File: src/rtl/mc_control_fsm_pkg.sv
// Shared types and encodings for the multi-cycle RV32I control sequencer.
package mc_ctrl_pkg;

   typedef enum logic [3:0] {
      S_FETCH, S_DECODE, S_MEMADR, S_MEMREAD, S_MEMWB, S_MEMWRITE,
      S_EXECR, S_EXECI, S_ALUWB, S_BRANCH, S_JAL, S_LUI, S_HALT
   } state_t;

   localparam logic [6:0] OP_LW  = 7'b0000011;
   localparam logic [6:0] OP_SW  = 7'b0100011;
   localparam logic [6:0] OP_R   = 7'b0110011;
   localparam logic [6:0] OP_I   = 7'b0010011;
   localparam logic [6:0] OP_BR  = 7'b1100011;
   localparam logic [6:0] OP_JAL = 7'b1101111;
   localparam logic [6:0] OP_LUI = 7'b0110111;

   localparam logic [2:0] ALU_ADD   = 3'b000;
   localparam logic [2:0] ALU_SUB   = 3'b001;
   localparam logic [2:0] ALU_XOR   = 3'b010;
   localparam logic [2:0] ALU_AND   = 3'b011;
   localparam logic [2:0] ALU_PASSB = 3'b100;

   localparam logic [1:0] SRCA_PC    = 2'd0;
   localparam logic [1:0] SRCA_OLDPC = 2'd1;
   localparam logic [1:0] SRCA_RS1   = 2'd2;

   localparam logic [1:0] SRCB_RS2  = 2'd0;
   localparam logic [1:0] SRCB_IMM  = 2'd1;
   localparam logic [1:0] SRCB_FOUR = 2'd2;

   localparam logic [1:0] RES_ALUOUT = 2'd0;
   localparam logic [1:0] RES_MEM    = 2'd1;
   localparam logic [1:0] RES_ALU    = 2'd2;

   localparam logic [2:0] IMM_I = 3'd0;
   localparam logic [2:0] IMM_S = 3'd1;
   localparam logic [2:0] IMM_B = 3'd2;
   localparam logic [2:0] IMM_J = 3'd3;
   localparam logic [2:0] IMM_U = 3'd4;

   // Registered (Moore) part of the control word for one state.
   typedef struct packed {
      logic       mem_req;
      logic       mem_we;
      logic       adr_src;
      logic       reg_write;
      logic       pc_write;
      logic [1:0] src_a;
      logic [1:0] src_b;
      logic [1:0] result_src;
      logic [2:0] imm_src;
      logic [2:0] alu_ctrl;
   } ctrl_t;

   // Control word a state presents for its whole duration.
   function automatic ctrl_t state_ctrl(state_t s, logic is_sw, logic [2:0] alu_op);
      ctrl_t c;
      c = '0;
      case (s)
         S_FETCH: begin
            c.mem_req  = 1'b1;
            c.src_a    = SRCA_PC;
            c.src_b    = SRCB_FOUR;
            c.alu_ctrl = ALU_ADD;
         end
         S_DECODE: begin
            c.src_a   = SRCA_OLDPC;
            c.src_b   = SRCB_IMM;
            c.imm_src = IMM_B;
         end
         S_MEMADR: begin
            c.src_a   = SRCA_RS1;
            c.src_b   = SRCB_IMM;
            c.imm_src = is_sw ? IMM_S : IMM_I;
         end
         S_MEMREAD: begin
            c.mem_req = 1'b1;
            c.adr_src = 1'b1;
         end
         S_MEMWB: begin
            c.result_src = RES_MEM;
            c.reg_write  = 1'b1;
         end
         S_MEMWRITE: begin
            c.mem_req = 1'b1;
            c.mem_we  = 1'b1;
            c.adr_src = 1'b1;
         end
         S_EXECR: begin
            c.src_a    = SRCA_RS1;
            c.src_b    = SRCB_RS2;
            c.alu_ctrl = alu_op;
         end
         S_EXECI: begin
            c.src_a    = SRCA_RS1;
            c.src_b    = SRCB_IMM;
            c.imm_src  = IMM_I;
            c.alu_ctrl = alu_op;
         end
         S_ALUWB: begin
            c.result_src = RES_ALUOUT;
            c.reg_write  = 1'b1;
         end
         S_BRANCH: begin
            c.src_a    = SRCA_RS1;
            c.src_b    = SRCB_RS2;
            c.alu_ctrl = ALU_SUB;
         end
         S_JAL: begin
            c.src_a      = SRCA_OLDPC;
            c.src_b      = SRCB_FOUR;
            c.result_src = RES_ALU;
            c.pc_write   = 1'b1;
            c.reg_write  = 1'b1;
         end
         S_LUI: begin
            c.src_b      = SRCB_IMM;
            c.imm_src    = IMM_U;
            c.alu_ctrl   = ALU_PASSB;
            c.result_src = RES_ALU;
            c.reg_write  = 1'b1;
         end
         default: c = '0;
      endcase
      return c;
   endfunction

endpackage

File: src/rtl/mc_control_fsm_if.sv
// Unified instruction/data memory handshake.
interface mc_control_fsm_if;
   logic mem_req;
   logic mem_we;
   logic adr_src;
   logic mem_ready;

   modport master (output mem_req, output mem_we, output adr_src, input mem_ready);
   modport slave  (input mem_req, input mem_we, input adr_src, output mem_ready);
endinterface

File: src/rtl/mc_control_fsm_alu_decoder.sv
// funct3/funct7b5 to ALU operation for register and immediate arithmetic.
module mc_alu_decoder
   import mc_ctrl_pkg::*;
(
   input  logic [2:0] funct3,
   input  logic       funct7b5,
   input  logic       is_r,
   output logic [2:0] alu_ctrl,
   output logic       invalid
);

   // Only add/sub, xor and and exist in this core; everything else is invalid.
   always_comb begin
      alu_ctrl = ALU_ADD;
      invalid  = 1'b0;
      case (funct3)
         3'b000:  alu_ctrl = (is_r && funct7b5) ? ALU_SUB : ALU_ADD;
         3'b100:  alu_ctrl = ALU_XOR;
         3'b111:  alu_ctrl = ALU_AND;
         default: invalid  = 1'b1;
      endcase
   end

endmodule

File: src/rtl/mc_control_fsm.sv
// Multi-cycle control sequencer: one instruction at a time over a shared
// ALU and a single memory port that may insert wait states.
module mc_control_fsm
   import mc_ctrl_pkg::*;
#(
   parameter int MEM_TIMEOUT = 255,
   parameter int CNT_W       = 8
) (
   input  logic               clk,
   input  logic               rst_n,
   input  logic [6:0]         op,
   input  logic [2:0]         funct3,
   input  logic               funct7b5,
   input  logic               zero,
   mc_control_fsm_if.master   mem,
   output logic               ir_write,
   output logic               pc_write,
   output logic               reg_write,
   output logic [1:0]         alu_src_a,
   output logic [1:0]         alu_src_b,
   output logic [1:0]         result_src,
   output logic [2:0]         imm_src,
   output logic [2:0]         alu_ctrl,
   output logic               illegal,
   output logic               bus_err
);

   localparam logic [CNT_W:0] TO_LIM = (CNT_W+1)'(MEM_TIMEOUT);

   state_t           state, state_d;
   ctrl_t            ctrl_q;
   logic [CNT_W-1:0] wait_cnt;
   logic [CNT_W:0]   cnt_inc;
   logic             to_hit;
   logic             set_ill, set_berr;
   logic [2:0]       dec_alu;
   logic             dec_bad;
   logic             br_take, br_bad;

   mc_alu_decoder u_alu_dec (
      .funct3   (funct3),
      .funct7b5 (funct7b5),
      .is_r     (op == OP_R),
      .alu_ctrl (dec_alu),
      .invalid  (dec_bad)
   );

   assign cnt_inc = {1'b0, wait_cnt} + (CNT_W+1)'(1);
   // The cycle that would make the wait count equal MEM_TIMEOUT aborts instead.
   assign to_hit  = (MEM_TIMEOUT != 0) && (cnt_inc == TO_LIM);
   assign br_take = (funct3 == 3'b000) ? zero : (funct3 == 3'b001) ? !zero : 1'b0;
   assign br_bad  = (funct3 != 3'b000) && (funct3 != 3'b001);

   // Next-state decision; mem_ready takes priority over a coincident timeout.
   always_comb begin
      state_d  = state;
      set_ill  = 1'b0;
      set_berr = 1'b0;
      case (state)
         S_FETCH, S_MEMREAD, S_MEMWRITE: begin
            if (mem.mem_ready)
               state_d = (state == S_FETCH)   ? S_DECODE :
                         (state == S_MEMREAD) ? S_MEMWB  : S_FETCH;
            else if (to_hit) begin
               state_d  = S_HALT;
               set_berr = 1'b1;
            end
         end
         S_DECODE: begin
            case (op)
               OP_LW, OP_SW: state_d = S_MEMADR;
               OP_R:         state_d = S_EXECR;
               OP_I:         state_d = S_EXECI;
               OP_BR:        state_d = S_BRANCH;
               OP_JAL:       state_d = S_JAL;
               OP_LUI:       state_d = S_LUI;
               default: begin
                  state_d = S_HALT;
                  set_ill = 1'b1;
               end
            endcase
         end
         S_MEMADR: state_d = (op == OP_SW) ? S_MEMWRITE : S_MEMREAD;
         S_EXECR, S_EXECI: begin
            if (dec_bad) begin
               state_d = S_HALT;
               set_ill = 1'b1;
            end else
               state_d = S_ALUWB;
         end
         S_BRANCH: begin
            if (br_bad) begin
               state_d = S_HALT;
               set_ill = 1'b1;
            end else
               state_d = S_FETCH;
         end
         S_MEMWB, S_ALUWB, S_JAL, S_LUI: state_d = S_FETCH;
         S_HALT:  state_d = S_HALT;
         default: state_d = S_HALT;
      endcase
   end

   // State, registered control word for the upcoming state, wait counter, sticky flags.
   always_ff @(posedge clk or negedge rst_n) begin
      if (!rst_n) begin
         state    <= S_FETCH;
         ctrl_q   <= state_ctrl(S_FETCH, 1'b0, ALU_ADD);
         wait_cnt <= '0;
         illegal  <= 1'b0;
         bus_err  <= 1'b0;
      end else begin
         state   <= state_d;
         ctrl_q  <= state_ctrl(state_d, op == OP_SW, dec_alu);
         illegal <= illegal | set_ill;
         bus_err <= bus_err | set_berr;
         if (state_d != state)
            wait_cnt <= '0;
         else if (ctrl_q.mem_req && !mem.mem_ready)
            wait_cnt <= cnt_inc[CNT_W-1:0];
      end
   end

   // The request is gated by reset so an in-flight wait is abandoned at once.
   assign mem.mem_req = ctrl_q.mem_req & rst_n;
   assign mem.mem_we  = ctrl_q.mem_we;
   assign mem.adr_src = ctrl_q.adr_src;

   // Fetch completion and branch outcome are only known within the cycle itself.
   assign ir_write   = (state == S_FETCH) && mem.mem_ready;
   assign pc_write   = ctrl_q.pc_write | ir_write | ((state == S_BRANCH) && br_take);
   assign reg_write  = ctrl_q.reg_write;
   assign alu_src_a  = ctrl_q.src_a;
   assign alu_src_b  = ctrl_q.src_b;
   assign result_src = ctrl_q.result_src;
   assign alu_ctrl   = ctrl_q.alu_ctrl;
   // jal needs the J immediate for the target computed during DECODE.
   assign imm_src    = ((state == S_DECODE) && (op == OP_JAL)) ? IMM_J : ctrl_q.imm_src;

endmodule

File: src/flat_wrapper.sv
// flat-port wrapper written by rule: the top's interface ports become plain ports
module mc_control_fsm_flat import mc_ctrl_pkg::*;
#(
   parameter int MEM_TIMEOUT = 255,
   parameter int CNT_W       = 8
)
  (clk, rst_n, op, funct3, funct7b5, zero, ir_write, pc_write, reg_write, alu_src_a, alu_src_b, result_src, imm_src, alu_ctrl, illegal, bus_err, mem_mem_req, mem_mem_we, mem_adr_src, mem_mem_ready);
  mc_control_fsm_if mem_i ();
  input  logic clk;
  input  logic rst_n;
  input  logic [6:0] op;
  input  logic [2:0] funct3;
  input  logic funct7b5;
  input  logic zero;
  output logic ir_write;
  output logic pc_write;
  output logic reg_write;
  output logic [1:0] alu_src_a;
  output logic [1:0] alu_src_b;
  output logic [1:0] result_src;
  output logic [2:0] imm_src;
  output logic [2:0] alu_ctrl;
  output logic illegal;
  output logic bus_err;
  output wire logic [$bits(mem_i.mem_req)-1:0] mem_mem_req;
  output wire logic [$bits(mem_i.mem_we)-1:0] mem_mem_we;
  output wire logic [$bits(mem_i.adr_src)-1:0] mem_adr_src;
  input wire logic [$bits(mem_i.mem_ready)-1:0] mem_mem_ready;
  assign mem_mem_req = mem_i.mem_req;
  assign mem_mem_we = mem_i.mem_we;
  assign mem_adr_src = mem_i.adr_src;
  assign mem_i.mem_ready = mem_mem_ready;
  mc_control_fsm #(.MEM_TIMEOUT(MEM_TIMEOUT), .CNT_W(CNT_W)) u_core (.clk(clk), .rst_n(rst_n), .op(op), .funct3(funct3), .funct7b5(funct7b5), .zero(zero), .mem(mem_i), .ir_write(ir_write), .pc_write(pc_write), .reg_write(reg_write), .alu_src_a(alu_src_a), .alu_src_b(alu_src_b), .result_src(result_src), .imm_src(imm_src), .alu_ctrl(alu_ctrl), .illegal(illegal), .bus_err(bus_err));
endmodule
File: config.mk
export PLATFORM = asap7
export DESIGN_NAME = mc_control_fsm_flat
export DESIGN_NICKNAME = d
export VERILOG_FILES = /design/src/rtl/mc_control_fsm_pkg.sv /design/src/rtl/mc_control_fsm_if.sv /design/src/rtl/mc_control_fsm_alu_decoder.sv /design/src/rtl/mc_control_fsm.sv /design/src/flat_wrapper.sv
export SDC_FILE = /design/constraint.sdc
export NUM_CORES = 1
export LEC_CHECK = 0
export BUFFER_PORTS_ARGS = -buffer_cell BUFx4_ASAP7_75t_R
export CAP_MARGIN = 40
export CORE_MARGIN = 1
export CORE_UTILIZATION = 50
export CORNER = TC
export DETAILED_ROUTE_END_ITERATION = 7
export HOLD_SLACK_MARGIN = 2.0
export PLACE_DENSITY = 0.73
export SYNTH_ARGS = -nofsm -noshare
export SYNTH_HDL_FRONTEND = slang
export SYNTH_SLANG_ARGS = --single-unit
File: constraint.sdc
# times in ps, capacitances in fF
create_clock -name clk -period 441 [get_ports clk]
set_input_delay 44.1 -clock clk [delete_from_list [all_inputs] [get_ports clk]]
set_output_delay 44.1 -clock clk [all_outputs]
set_load 0.5 [all_outputs]
==> results of run 1 <==
-- layout by cell type, fill, tap and decap left out --
cell type / instances
OA222x2: 1
INVx4: 1
DFFASRHQNx1: 30
AND2x2: 11
TIEHIx1: 30
OAI21x1: 6
BUFx10: 1
OR4x1: 2
AOI22x1: 1
OR5x1: 6
AO32x1: 1
AND3x1: 17
BUFx3: 3
INVx2: 1
BUFx2: 6
AND3x2: 1
NOR2x1: 7
AND2x4: 1
NOR3x1: 1
NAND3x1: 1
AO21x1: 9
AND5x2: 1
XNOR2x2: 3
INVx1: 33
OA21x2: 3
XNOR2x1: 3
INVx3: 1
OR3x1: 8
AND4x1: 7
AND4x2: 6
BUFx4: 34
XOR2x2: 4
OR2x2: 5
OA211x2: 5
NAND2x1: 11
AO221x1: 3
BUFx8: 1
-- cell families (layout without fill, tap and decap cells) --
logic type                Yosys count  after routing  share of synthesized area
buffers and inverters              51             81                      0.106
other                               1             30                    0.00159
xor gates and xnor gates           10             10                     0.0598
DFF                                30             30                      0.412
AOI/OAI and AO/OA                  29             29                      0.118
and+or+nand+nor                    85             85                      0.302
-- through the flow --
| step | utilization | cell area, um^2 |
|---|---|---|
| finish | 0.625 | 33.7 |
| global route | 0.625 | 33.7 |
| detailed placement | 0.608 | 32.8 |
| floorplan | - | 28.8 |
| global placement | 0.608 | 32.8 |
| CTS | 0.625 | 33.7 |
-- timing repair --
| action | 4_1_cts | 5_1_grt |
|---|---|---|
| resized for setup | 0 | 0 |
| hold endpoints to repair | 13 | 0 |
| hold buffers | 1 | 0 |
| setup buffers | 0 | 0 |
-- cell type report --
| type | instances | area (um^2) | area share |
|---|---|---|---|
| Multi-Input combinational cell | 124 | 13.2 | 0.393 |
| Sequential cell | 30 | 11.4 | 0.337 |
| Tap cell | 54 | 1.57 | 0.0467 |
| Clock buffer | 7 | 0.744 | 0.0221 |
| Tie cell | 30 | 1.31 | 0.0389 |
| Clock inverter | 1 | 0.0875 | 0.00260 |
| Timing Repair Buffer | 38 | 3.81 | 0.113 |
| Inverter | 35 | 1.57 | 0.0467 |
-- flip-flops by register name, summed over array words and instances, names as in the netlist --
register / flops
u_core.wait_cnt: 8
u_core.ctrl_q: 4
u_core.state: 4
u_core.alu_ctrl: 3
u_core.alu_src_a: 2
u_core.alu_src_b: 2
u_core.result_src: 2
u_core.bus_err: 1
u_core.illegal: 1
u_core.mem.adr_src: 1
u_core.mem.mem_we: 1
u_core.reg_write: 1
-- how the worst max path moves through the flow --
stage	to	start	slack [ps]
detailed placement	u_core.wait_cnt[6]$_DFFE_PN0P_	u_core.wait_cnt[3]$_DFFE_PN0P_	55
CTS	u_core.wait_cnt[6]$_DFFE_PN0P_	u_core.wait_cnt[3]$_DFFE_PN0P_	55
floorplan	u_core.wait_cnt[0]$_DFFE_PN0P_	u_core.wait_cnt[3]$_DFFE_PN0P_	66
finish	u_core.wait_cnt[6]$_DFFE_PN0P_	u_core.wait_cnt[3]$_DFFE_PN0P_	54
global placement	u_core.wait_cnt[6]$_DFFE_PN0P_	u_core.wait_cnt[3]$_DFFE_PN0P_	61
global route	u_core.wait_cnt[6]$_DFFE_PN0P_	u_core.wait_cnt[3]$_DFFE_PN0P_	46
-- metal layers --
layer	vias up	GRT usage	routed length, um
M7	-	0	0
M6	0	0	0
M5	0	0.0263	19
M4	25	0.0242	45
M3	115	0.145	246
M2	1072	0.148	173
M1	771	-	-
-- power by group --
group / switching (mW) / internal [mW]
clock network: 0.0293 / 0.0296
registers: 0.00176 / 0.0524
logic: 0.00908 / 0.00821
total: 0.0401 / 0.0902
==> impl_metrics.csv, run 1 <==
group,metric,value,unit
sta,hold-worst-slack,13.0,ps
placed_design,globalplace.congestion,0.497,
sta,post-route-period-util,0.878,
global_routing,grtUsageTotal,0.0705,
synthesis,syn-instance-count,206,
sta,hold_viol_final,0,
routing,post_drt_via_cell_ratio,6.22,
sta,setup_tns,0,ps
job,max_cap_viol_count,0,
synthesis,synth.yosys.warnings,1,
setup_path,crit_cells,6,
setup_path,crit_fanout,8,
sta,tightest_slew,82.1,ps
routing,ant_nets,0,
sta,max_slew_margin,0.743,
clock_network,ctsLongestPathBuffers,2,
placed_design,port_buffers,34,
synthesis,synth_area,27.6,um^2
setup_path,required,479,ps
floorplanning,ios,35,
floorplanning,die_area,88.8,um^2
sta,drv_slew,0,
routing,vias,1983,
placed_design,post-dp-hpwl,377,um
run_status,status,"completed",
synthesis,synth_top_area_cell,"DFFASRHQNx1",
setup_path,critPathArrivalTime,425,ps
setup_path,cp.buffers_inverters,0,
synthesis,yosysMostFrequentCell,"INVx1",
power,p_per_area,3870,nW/um^2
setup_path,r2r-start,"u_core.wait_cnt[3]$_DFFE_PN0P_",
clock_network,numCtsBuffers,5,
layout,nets,279,
synthesis,synth_top_cells_by_count,"INVx1 (33), DFFASRHQNx1 (30), AND3x1 (17)",
sta,fmaxAchievable,2580,MHz
sta,fin_skew,4.73,ps
layout,drive_gt1_frac,0.336,
synthesis,async_flop_share,1.00,
floorplanning,start_util,0.511,
floorplanning,fp.dieW,9.43,um
routing,drt_first_pass_iters,4,
setup_path,reg2reg_slack,54,ps
floorplanning,placementRows,27,
sta,setup_viol,0,
global_routing,grt_pass1_wl,794,um
setup_path,start_kind,"register",
routing,wl_per_cell,1.52,um
setup_path,worstSetupPathType,"register to register",
placed_design,place_inst,310,
synthesis,syn_avg_cell_area,0.134,um^2
floorplanning,core,53.9,um^2
clock_network,cts.clk_slew.worst_paths,31,ps
floorplanning,fp.dieH,9.43,um
global_routing,grt_pass1_vias,1802,
sta,fin_crit,387,ps
placed_design,dp_slack,55.4,ps
routing,drt_iter0_markers,71,
synthesis,netlist_top_cells_area,"DFFASRHQNx1 (41%), AND3x1 (5.4%), INVx1 (5.2%)",
setup_path,r2r_end,"u_core.wait_cnt[6]$_DFFE_PN0P_",
setup_path,cp-end-kind,"register",
layout,syn2layout_area_growth,22.3,%
global_routing,grt_max_degree,32,
clock_network,htreeDepth,2,
setup_path,crit_path_top_delay_cell,"DFFASRHQNx1",
clock_network,clockRootBuffer,"BUFx2",
synthesis,synth_seq_area_share,0.412,
sta,setup_ws,53.9,ps
routing,finalWirelength,485,um
global_routing,gr-total-overflow,0,
synthesis,ys_ff_latch,30,
layout,final-instance-count-excl-fill,319,
sta,grt_setup_unrepaired,"false",
power,ir_drop,787,uV
setup_path,worstRegToRegCells,6,
clock_network,tritoncts,"built",
synthesis,synthFlopType,"DFFASRHQNx1",
synthesis,yosys.area.top_type_share,0.412,
routing,drc,0,
clock_network,clock_latency,51,ps
setup_path,cp_slowest_stage_delay,81,ps
synthesis,synth_cell_types,34,
layout,antenna_cells,0,
setup_path,crit_family,"simple AND/OR/NAND/NOR gates",
setup_path,path_cells,"OR4x1 > OR5x1 > OA211x2 > XNOR2x2 > AND4x1 > AND4x2",
clock_network,cts_sinks,30,
power,p_total,130,uW
layout,fillers,307,
power,cellLeakagePower,28.0,nW
worst_hold_path,min_path_type,"primary input to async pin",
Power figures use the tool's default switching activity.
==> run 2: changes to the inputs <==
CORE_UTILIZATION = 57   (was 50)
PLACE_DENSITY = 0.82   (was 0.73)
==> impl_metrics.csv, run 2 (synthesis results as in run 1) <==
group,metric,value,unit
run_status,status,"completed",
layout,largest_reg_flops,8,
sta,fmaxAchievable,2570,MHz
layout,nets,279,
power,p_sw,40.2,uW
global_routing,grt_pass1_vias,1834,
power,pwr-share-comb,0.133,
placed_design,globalplace.congestion,0.511,
routing,post_drt_via_cell_ratio,6.15,
layout,regMostFlops,"u_core.wait_cnt",
sta,post-route-period-util,0.881,
global_routing,gr-total-overflow,0,
routing,ant_nets,0,
clock_network,tritoncts,"built",
placed_design,post-dp-hpwl,379,um
setup_path,worstRegToRegCells,6,
placed_design,port_buffers,34,
power,p_int,90.2,uW
floorplanning,core,46.7,um^2
power,clkPwrFrac,0.451,
global_routing,grt_pass1_wl,823,um
power,switching_share,0.308,
floorplanning,ios,35,
sta,fin_skew,5.07,ps
setup_path,crit_fanout,8,
sta,grt_setup_unrepaired,"false",
power,cellLeakagePower,28.0,nW
floorplanning,placementRows,25,
sta,tightest_slew,75.1,ps
layout,drive_gt1_frac,0.336,
layout,antenna_cells,0,
routing,wl_m4,50,um
clock_network,numCtsBuffers,5,
setup_path,cp-end-kind,"register",
layout,largestRegisters,"u_core.wait_cnt (8), u_core.ctrl_q (4), u_core.state (4)",
sta,max_slew_margin,0.765,
setup_path,reg2reg_slack,53,ps
floorplanning,die_area,80.2,um^2
power,ir_drop,1350,uV
setup_path,r2r-start,"u_core.wait_cnt[3]$_DFFE_PN0P_",
global_routing,grt_max_degree,32,
routing,m3_length,239,um
sta,fin_crit,388,ps
routing,wl_per_cell,1.51,um
clock_network,htreeDepth,2,
routing,vias,1938,
setup_path,start_kind,"register",
floorplanning,fp.dieH,8.95,um
sta,setup_viol,0,
layout,layout_common_cells,"BUFx4 (34), INVx1 (33), DFFASRHQNx1 (30), TIEHIx1 (30), AND3x1 (17)",
routing,drc,0,
routing,wl_m2,170,um
sta,setup_tns,0,ps
global_routing,grtUsageTotal,0.0802,
clock_network,ctsLongestPathBuffers,2,
setup_path,critPathArrivalTime,426,ps
layout,fin_util,0.720,
clock_network,clockRootBuffer,"BUFx2",
setup_path,r2r_end,"u_core.wait_cnt[6]$_DFFE_PN0P_",
layout,syn2layout_area_growth,21.8,%
power,p_per_area,3880,nW/um^2
floorplanning,fp.dieW,8.95,um
clock_network,cts_sinks,30,
clock_network,cts.clk_slew.worst_paths,31,ps
floorplanning,start_util,0.591,
routing,finalWirelength,477,um
sta,drv_slew,0,
routing,drt_first_pass_iters,3,
routing,drt_iter0_markers,24,
clock_network,cts_resized,0,
clock_network,clock_latency,51,ps
sta,hold_viol_final,0,
layout,final_common_cell,"BUFx4",
job,max_cap_viol_count,0,
setup_path,required,479,ps
power,seqPwrFrac,0.416,
setup_path,worstSetupPathType,"register to register",
worst_hold_path,min_path_type,"primary input to async pin",
## run 2: cell counts in the layout (fill, tap and decap cells not counted)
No cell type changed its count.
## run 2: worst max-delay path, stage by stage (launching register included)
cell and delay (ps):
DFFASRHQNx1 81, OR4x1 53, OR5x1 59, OA211x2 48, XNOR2x2 33, AND4x1 55
AND4x2 45
## run 2: how the worst max path moves through the flow
stage                                   start  cells past startpoint                        endpoint
2_1_floorplan  u_core.wait_cnt[3]$_DFFE_PN0P_                      7  u_core.wait_cnt[0]$_DFFE_PN0P_
3_3_place_gp   u_core.wait_cnt[3]$_DFFE_PN0P_                      6  u_core.wait_cnt[3]$_DFFE_PN0P_
3_5_place_dp   u_core.wait_cnt[3]$_DFFE_PN0P_                      6  u_core.wait_cnt[3]$_DFFE_PN0P_
4_1_cts        u_core.wait_cnt[3]$_DFFE_PN0P_                      6  u_core.wait_cnt[3]$_DFFE_PN0P_
5_1_grt        u_core.wait_cnt[3]$_DFFE_PN0P_                      6  u_core.wait_cnt[6]$_DFFE_PN0P_
6_report       u_core.wait_cnt[3]$_DFFE_PN0P_                      6  u_core.wait_cnt[6]$_DFFE_PN0P_
## run 2: timing repair
action	in CTS	in global routing
hold endpoints to repair	21	0
setup buffers	0	0
hold buffers	1	0
## run 2: metal layers
layer / global-route usage / vias up / share of wire
M2: 0.177 / 1043 / 0.36
M1: - / 770 / -
M6: 0 / 0 / 0
M7: 0 / - / 0
M3: 0.157 / 101 / 0.50
M4: 0.0331 / 24 / 0.10
M5: 0.0264 / 0 / 0.038
## run 2: metrics by stage
step	setup WS, ps	std cells	power, mW	area [um^2]	hold WS, ps
final	52.5	315	0.130	33.6	15.4
after global routing	44.7	315	0.134	33.6	15.0
after CTS	53.7	315	0.131	33.6	15.7
after floorplan	66.1	235	0.0659	28.8	17.4
after global placement	60.1	306	0.0729	32.7	59.9
after detailed placement	54.6	306	0.0731	32.7	57.6
## run 2: power groups by stage
stage	sequential [mW]	clock [mW]	combinational (mW)
after floorplan	0.0558	0	0.0102
final	0.0542	0.0589	0.0174
after global placement	0.0559	0	0.0170
after detailed placement	0.0560	0	0.0171
after global routing	0.0543	0.0614	0.0183
after CTS	0.0542	0.0591	0.0173
## run 2: layout make-up
| class | count | area [um^2] |
|---|---|---|
| Multi-Input combinational cell | 124 | 13.2 |
| Fill cell | 264 | 13.1 |
| Sequential cell | 30 | 11.4 |
| Timing Repair Buffer | 38 | 3.81 |
| Inverter | 35 | 1.57 |
| Tap cell | 50 | 1.46 |
| Tie cell | 30 | 1.31 |
| Clock buffer | 7 | 0.744 |
| Clock inverter | 1 | 0.0875 |
==> run 3: changes to the inputs <==
ABC_AREA = 1   (was unset)
CORE_ASPECT_RATIO = 1.5   (was unset)
CORE_UTILIZATION = 58   (was 57)
GPL_ROUTABILITY_DRIVEN = 0   (was unset)
==> impl_metrics.csv, run 3 <==
group,metric,value,unit
synthesis,synth_cell_types,31,
setup_path,r2r_end,"u_core.alu_src_b[1]$_DFF_PN1_",
floorplanning,placementRows,33,
synthesis,synth_seq_area_share,0.363,
layout,largestRegisters,"u_core.wait_cnt (8), u_core.ctrl_q (4), u_core.state (4)",
sta,hold-worst-slack,15.3,ps
run_status,status,"completed",
sta,max_slew_margin,0.742,
clock_network,htreeDepth,2,
global_routing,grt_max_degree,32,
global_routing,grtUsageTotal,0.0762,
routing,ant_nets,0,
clock_network,ctsLongestPathBuffers,2,
layout,layout_common_cells,"INVx1 (38), BUFx4 (34), NOR2x1 (31)",
global_routing,grt_pass1_vias,1994,
sta,setup_tns,0,ps
sta,tightest_slew,82.5,ps
floorplanning,ios,35,
layout,largest_reg_flops,8,
clock_network,cts_resized,0,
setup_path,start_kind,"register",
power,ir_drop,2590,uV
setup_path,crit_family,"flip-flops",
synthesis,synth_area,31.4,um^2
routing,post_drt_via_cell_ratio,5.44,
setup_path,setup.worst_path.end,"imm_src[1]",
setup_path,crit_cells,8,
layout,regMostFlops,"u_core.wait_cnt",
sta,fin_crit,356,ps
synthesis,synth.yosys.warnings,1,
layout,fin_util,0.717,
power,cellLeakagePower,27.6,nW
layout,drive_gt1_frac,0.283,
layout,final_common_cell,"INVx1",
setup_path,crit_path_top_delay_cell,"DFFASRHQNx1",
setup_path,cp-end-kind,"output port",
setup_path,cp_slowest_stage_delay,88,ps
synthesis,syn-instance-count,244,
routing,wl_m2,152,um
sta,setup_viol,0,
power,clkPwrFrac,0.159,
floorplanning,fp.dieW,8.00,um
sta,fmaxAchievable,2810,MHz
routing,wl_per_cell,1.35,um
synthesis,synth_top_cells_by_count,"INVx1 (38), NOR2x1 (31), DFFASRHQNx1 (30), NAND2x1 (30), AND2x2 (12)",
sta,post-route-period-util,0.808,
layout,syn2layout_area_growth,21.1,%
sta,hold_viol_final,0,
routing,m3_length,298,um
routing,drt_first_pass_iters,2,
setup_path,cp.buffers_inverters,4,
power,seqPwrFrac,0.263,
clock_network,tritoncts,"built",
power,pwr-share-comb,0.578,
setup_path,crit_fanout,7,
synthesis,ys_ff_latch,30,
layout,nets,318,
clock_network,numCtsBuffers,5,
placed_design,port_buffers,34,
clock_network,clockRootBuffer,"BUFx2",
power,p_int,184,uW
synthesis,yosysMostFrequentCell,"INVx1",
sta,drv_slew,0,
setup_path,required,397,ps
floorplanning,fp.dieH,11.0,um
clock_network,cts_sinks,30,
clock_network,cts_setup_buffers,0,
setup_path,path_cells,"INVx4 > NAND2x1 > NOR2x2 > INVx1 > NOR2x1 > INVx1 > NAND2x1 > BUFx4",
synthesis,synth_top_area_cell,"DFFASRHQNx1",
power,p_total,355,uW
sta,grt_setup_unrepaired,"false",
floorplanning,core,52.9,um^2
routing,drt_iter0_markers,39,
global_routing,gr-total-overflow,0,
synthesis,yosys.area.top_type_share,0.363,
layout,fin_area,38.0,um^2
job,max_cap_viol_count,0,
placed_design,post-dp-hpwl,428,um
power,switching_share,0.481,
global_routing,grt_pass1_wl,857,um
setup_path,critPathArrivalTime,312,ps
setup_path,crit_start,"u_core.state[0]$_DFF_PN0_",
routing,drc,0,
clock_network,clock_latency,49,ps
synthesis,synthFlopType,"DFFASRHQNx1",
power,p_per_area,9350,nW/um^2
synthesis,netlist_top_cells_area,"DFFASRHQNx1 (36%), NOR2x1 (8.6%), NAND2x1 (8.4%)",
synthesis,syn_avg_cell_area,0.129,um^2
routing,finalWirelength,499,um
synthesis,async_flop_share,1.00,
placed_design,place_area,37.1,um^2
clock_network,cts.clk_slew.worst_paths,27,ps
setup_path,reg2reg_slack,92,ps
power,p_sw,171,uW
worst_hold_path,min_path_type,"primary input to async pin",
sta,fin_skew,3.74,ps
routing,vias,2014,
setup_path,r2r-start,"u_core.state[0]$_DFF_PN0_",
setup_path,worstRegToRegCells,12,
layout,antenna_cells,0,
floorplanning,start_util,0.593,
floorplanning,die_area,88.1,um^2
setup_path,worstSetupPathType,"register to output port",
routing,wl_m4,32,um
## run 3: worst min-delay path by stage
stage,slack [ps],start,endpoint
final,15,rst_n,u_core.alu_ctrl[2]$_DFF_PN0_
after global routing,16,rst_n,u_core.alu_ctrl[2]$_DFF_PN0_
after CTS,3,rst_n,u_core.ctrl_q[4]$_DFF_PN0_
after detailed placement,56,u_core.bus_err$_DFF_PN0_,u_core.bus_err$_DFF_PN0_
after global placement,55,u_core.bus_err$_DFF_PN0_,u_core.bus_err$_DFF_PN0_
after floorplan,17,rst_n,u_core.alu_src_b[1]$_DFF_PN1_
## run 3: power by group through the flow
stage | Clock, mW | Sequential, mW | Combinational [mW]
global route | 0.0599 | 0.0944 | 0.216
CTS | 0.0571 | 0.0934 | 0.207
floorplan | 0 | 0.0911 | 0.179
finish | 0.0565 | 0.0933 | 0.205
detailed placement | 0 | 0.0954 | 0.206
global placement | 0 | 0.0952 | 0.205
## run 3: area by class of cell
| cell class | instances | area, um^2 |
|---|---|---|
| clock buffers | 8 | 0.816 |
| well taps | 66 | 1.92 |
| repair buffers | 35 | 3.54 |
| inverters | 46 | 2.16 |
| flip-flops and latches | 30 | 11.4 |
| fillers | 282 | 15.0 |
| tie cells | 30 | 1.31 |
| multi-input cells | 155 | 16.8 |
## run 3: cells by family (layout without fill, tap and decap cells)
logic type                count (synthesis)  after routing  share of synthesized area
other                                     1             30                    0.00139
AOI/OAI and AO/OA                        34             34                      0.120
and+or+nand+nor                         113            113                      0.375
buffers and inverters                    58             89                     0.0990
xor gates and xnor gates                  8              8                     0.0414
DFF                                      30             30                      0.363
## run 3: through the flow
stage	cells	setup WS (ps)
2_1_floorplan	273	114
3_3_place_gp	361	95.8
3_5_place_dp	361	92.4
4_1_cts	369	82.8
5_1_grt	370	71.4
6_report	370	84.6
## run 3: what timing repair did
item | 4_1_cts | 5_1_grt
endpoints found under the hold margin | 0 | 11
hold buffers | 0 | 1
endpoints found under the setup margin | 0 | 0
## run 3: metal layers
metal  up-vias  global-route usage  share of wire
M7           -                   0              0
M6           0                   0              0
M5           0              0.0264          0.032
M4          20              0.0230          0.064
M3          89               0.187           0.60
M2        1074               0.130           0.30
M1         831                   -              -
